**config.mk**
```make
export PLATFORM = ihp-sg13g2
export DESIGN_NAME = vend_credit_fsm
export DESIGN_NICKNAME = d
export VERILOG_FILES = /design/src/rtl/vend_credit_fsm.sv
export SDC_FILE = /design/constraint.sdc
export NUM_CORES = 1
export LEC_CHECK = 0
export ABC_AREA = 1
export BUFFER_PORTS_ARGS = -buffer_cell sg13g2_buf_2
export CORE_AREA = 18 18 81 84
export CTS_BUF_LIST = sg13g2_buf_16
export DETAILED_ROUTE_END_ITERATION = 16
export DIE_AREA = 0 0 99 102
export GPL_TIMING_DRIVEN = 0
export HOLD_SLACK_MARGIN = 0.06
export SLEW_MARGIN = 20
export SYNTH_ARGS = -nofsm -noshare
export SYNTH_HDL_FRONTEND = slang
export SYNTH_SLANG_ARGS = --single-unit
```
**constraint.sdc**
```tcl
create_clock -name i_clk -period 2.5 [get_ports i_clk]
set_clock_uncertainty 0.1 [all_clocks]
set_input_delay 0.5 -clock i_clk [delete_from_list [all_inputs] [get_ports i_clk]]
set_output_delay 0.5 -clock i_clk [all_outputs]
set_load 0.01 [all_outputs]
```
**src/rtl/vend_credit_fsm.sv**
```systemverilog
// Vending credit/dispense controller: holds running credit, drives the external
// 3-bit adder, dispenses on reaching PRICE and pays change/refund as unit pulses.
module vend_credit_fsm #(
  parameter logic [2:0] PRICE = 3'd4
) (
  input  logic       i_clk,
  input  logic       i_rst_n,
  input  logic       i_coin_valid,
  input  logic [2:0] i_coin,
  input  logic       i_cancel,
  output logic [2:0] o_add_a,
  output logic [2:0] o_add_b,
  output logic       o_add_cin,
  input  logic [2:0] i_add_sum,
  input  logic       i_add_cout,
  output logic       o_ready,
  output logic       o_dispense,
  output logic       o_change_pulse,
  output logic       o_coin_reject
);

  typedef enum logic [1:0] {
    S_IDLE,
    S_COLLECT,
    S_DISPENSE,
    S_REFUND
  } state_e;

  state_e     state_q, state_d;
  logic [2:0] credit_q, credit_d;
  logic [3:0] chg_q, chg_d;
  logic       rej_q, rej_d;

  logic       ready;
  logic       coin_nz;
  logic       accept;
  logic [3:0] total;
  logic [3:0] price4;

  assign price4  = {1'b0, PRICE};
  assign total   = {i_add_cout, i_add_sum};
  assign coin_nz = (i_coin != 3'd0);
  assign ready   = (state_q == S_IDLE) || (state_q == S_COLLECT);
  assign accept  = ready & i_coin_valid & ~i_cancel & coin_nz;

  always_ff @(posedge i_clk or negedge i_rst_n) begin
    if (!i_rst_n) begin
      state_q  <= S_IDLE;
      credit_q <= 3'd0;
      chg_q    <= 4'd0;
      rej_q    <= 1'b0;
    end else begin
      state_q  <= state_d;
      credit_q <= credit_d;
      chg_q    <= chg_d;
      rej_q    <= rej_d;
    end
  end

  always_comb begin
    state_d  = state_q;
    credit_d = credit_q;
    chg_d    = chg_q;
    // A strobe is dropped when busy, or when a cancel in the same cycle wins.
    rej_d    = i_coin_valid & (~ready | (i_cancel & coin_nz));
    unique case (state_q)
      S_IDLE, S_COLLECT: begin
        if (accept) begin
          if (total >= price4) begin
            credit_d = 3'd0;
            chg_d    = total - price4;
            state_d  = S_DISPENSE;
          end else begin
            credit_d = total[2:0];
            state_d  = S_COLLECT;
          end
        end else if (i_cancel && (state_q == S_COLLECT)) begin
          chg_d    = {1'b0, credit_q};
          credit_d = 3'd0;
          state_d  = S_REFUND;
        end
      end
      S_DISPENSE: begin
        state_d = (chg_q != 4'd0) ? S_REFUND : S_IDLE;
      end
      S_REFUND: begin
        chg_d = (chg_q != 4'd0) ? (chg_q - 4'd1) : 4'd0;
        if (chg_q <= 4'd1) state_d = S_IDLE;
      end
      default: begin
        state_d = S_IDLE;
      end
    endcase
  end

  always_comb begin
    o_ready        = ready;
    o_dispense     = (state_q == S_DISPENSE);
    o_change_pulse = (state_q == S_REFUND);
    o_coin_reject  = rej_q;
    o_add_a        = credit_q;
    o_add_b        = accept ? i_coin : 3'd0;
    o_add_cin      = 1'b0;
  end

endmodule

```
==> summary.md <==
| Metric | Value |
|---|---|
| Final-report hold violation count | 0 |
| Leftover overflow at the end of global routing | 0 |
| Row cnt | 17 |
| FF-to-FF path depth | 8 |
| Chip Width | roughly 100 um |
| Area occupied by multi-input gates | between 500 and 600 um2 |
| Final setup fails | 0 |
| Total inserted antenna cells | 0 |
| Top library cells by usage in the layout, fill and taps aside | sg13g2_buf_2, sg13g2_inv_1, sg13g2_nor2_1 |
| Final routed DRC violation total | 0 |
| Pin count of the biggest net entering global routing | 9 |
| Clock tree buffer depth | 2 |
| Status | finished, final reports clean |
| Detailed-route via count | about 620 |
| Max Cap Viol | 0 |
| Most frequent standard cell in the layout excluding fill and tap cells | sg13g2_buf_2 |
| Unrepaired setup endpoints after global routing | false |
| First-pass GRT wire length | just under 4000 um |
| Weighted congestion at the end of routability-driven global placement | approximately 0.47 |
| Fill cell instance count of the final layout | 279 |
| Number of buffers added for setup after CTS | 0 |
| Number of max-fanout violations in the final report | 0 |
| Worst Path Max Fanout | 4 |
| Global-route total usage across every layer | 3.68% |
| Clock transition at the registers of the reported paths | 0.02 ns |
| Number of stages on the worst hold path | 2 |
| Avg Synthesized Cell Area | about 12 um2 |
| Minimum clock period | about 1.5 ns |
| Part of the Yosys area used for sequential elements | 39.0% |
| Number of CTS-inserted buffers | 3 |
| Worst voltage drop across the vdd grid | 0.00273 V |
| Post-CTS Resized | 0 |
| Peak Freq | around 670 MHz |
| Total wire length after detailed routing | 2390 um |
| Final instance count without filler cells | approximately 120 |
| Number of iterations in the first detailed-routing pass | 4 |
| H-tree lvl count | 1 |
| Primary FF master, synth | sg13g2_dfrbpq_1 |
| Max transition margin | 90.2% |
| IO Port Bufs | 19 |
| Fraction of power spent switching nets | about 29% |
| Areal power density over the cells | roughly 530 nW/um2 |
| Leakage dissipation | 165 nW |
| Crit Path Class | input pin to output port |
| CTS tree | built |
| Gate count of the mapped netlist | between 90 and 100 |
| Setup Total Neg Slack | 0 ns |
| Startpoint of the most critical register-to-register path | state_q[1] |
| FF/Latch Area | approximately 440 um2 |
| Die Area | between 10000 and 15000 um2 |
| Starting DRC count in detailed routing | between 50 and 60 |
| Count of hold buffers inserted by post-cts repair | 0 |
| Hold_ws | ~0.2 ns |
| Share of total power in combinational logic | 32.4% |
| Clock Sink Count | 9 |
| Setup crit end kind | output port |
| Internal power | between 500 and 600 uW |
| HPWL after detailed placement | between 1500 and 2000 um |
| Tap cell instance count | 0 |
| Die Ht | ~100 um |
| Net switching power figure | 226 uW |
| Count of cell types in the netlist | 20 |
| Number of global-route vias before repair | approximately 660 |
| Final Cycle Share | approximately three fifths |
| Arrival @ worst endpoint | about 0.89 ns |
| Required time of the critical path | between 1.5 and 2 ns |
| Measured slew at the worst slew-check pin | approximately 0.25 ns |
| Area delta synth->final | 29.1% |
| Antenna violations before repair | 0 |
| Final worst-path setup slack | approximately 1.0 ns |
| Number of top-level pins | 22 |
| Post-layout nets | between 100 and 150 |
| Worst setup SP type | input pin |
| Instance count after placement with tap cells included | between 100 and 150 |
| Number of register bits inferred by synthesis | 9 |
| Core ar. | between 4000 and 5000 um2 |
| Starting utilization of the core area | 28.2% |
| Fraction of final layout cells sized beyond drive strength 1 | between 20 and 30% |
| Min-Delay Path Class | flop to flop |
| Remaining antenna violation count | 0 |
| Cell at the root of the clock tree | sg13g2_buf_16 |
| Setup Slack @ Placement | 1.01 ns |
| Post-detailed-route wirelength per cell | slightly above 20 um |
| Sequential Power Share | 38.3% |
| Launching element of the worst setup path | i_cancel |
| Count of warnings emitted by yosys | 1 |
| Clock network latency to the later pin of the worst-skew pair | roughly 0.12 ns |
| Worst hold path startpoint | chg_q[3] |
| Pins Over Slew Limit | 0 |
| Share of total power in the clock network | between 20 and 30% |
| Number of vias per cell | about 5.3 |
| Synthesized cell area | approximately 1100 um2 |
[state kept, by name, summed over array words and instances (netlist names)]
signal,flops
state_q,2
o_add_a,2
chg_q,4
o_coin_reject,1
[through the flow]
stage	util (%)	power (mW)	instance area, um2
2_1_floorplan	-	0.471	1140
3_3_place_gp	32.7	0.542	1310
3_5_place_dp	32.9	0.547	1320
4_1_cts	36.4	0.776	1460
5_1_grt	36.4	0.828	1460
6_report	36.4	0.771	1460
[critical path: stages]
cell and delay, ns:
sg13g2_buf_2 0.08, sg13g2_nor2_2 0.06, sg13g2_nand2_2 0.08, sg13g2_nor2b_1 0.07, sg13g2_buf_2 0.10
[power groups by stage]
stage	sequential, mW	combinational (mW)	clock, mW
after detailed placement	0.298	0.249	0
after global placement	0.296	0.245	0
after floorplan	0.293	0.178	0
final	0.295	0.250	0.225
after global routing	0.302	0.289	0.237
after CTS	0.296	0.252	0.228
[synthesized netlist by cell type (3+ instances only)]
cell type / n / area share [%]
sg13g2_o21ai_1: 6 / 4.8
sg13g2_nor2_2: 3 / 2.9
sg13g2_nor3_1: 4 / 3.2
sg13g2_nor2b_1: 4 / 3.2
sg13g2_dfrbpq_1: 9 / 39
sg13g2_nor2_1: 14 / 9.0
sg13g2_nand2_2: 5 / 4.8
sg13g2_nand3_1: 6 / 4.8
sg13g2_a21oi_1: 5 / 4.0
sg13g2_nand2b_1: 4 / 3.2
sg13g2_inv_1: 13 / 6.3
sg13g2_nand2_1: 10 / 6.4
[worst paths after layout]
path | to | slack [ns]
worst min register to register | chg_q[3] | 0.20
worst min-delay path | chg_q[3] | 0.20
worst max register to register | chg_q[0] | 1.40
min in group asynchronous | chg_q[3] | 0.45
worst max-delay path | o_add_b[1] | 1.01
max in group asynchronous | o_coin_reject | 1.54
[cells by family after synthesis]
| group | share of synthesized area (%) |
|---|---|
| simple gates | 39.8 |
| xor+xnor | 2.57 |
| flops | 39.0 |
| other cells | 0.642 |
| compound gates | 9.79 |
| buf+inv | 8.19 |
[layout make-up]
cell class                      instances  share of cell area [%]
Buffer                                  2                   0.995
Clock buffer                            3                    9.33
Clock inverter                          1                   0.373
Inverter                               14                    5.35
Multi-Input combinational cell         66                    40.4
Sequential cell                         9                    30.2
Tie cell                                2                   0.995
Timing Repair Buffer                   20                    12.3
[routing by layer]
metal   up-vias  routed length (um)  track usage, %
Metal5        -                   0               0
Metal4        0                  39               0
Metal3        8                1050            5.72
Metal2      271                1310            9.36
Metal1      340                   -               -
(Power assumes the default switching activity.)
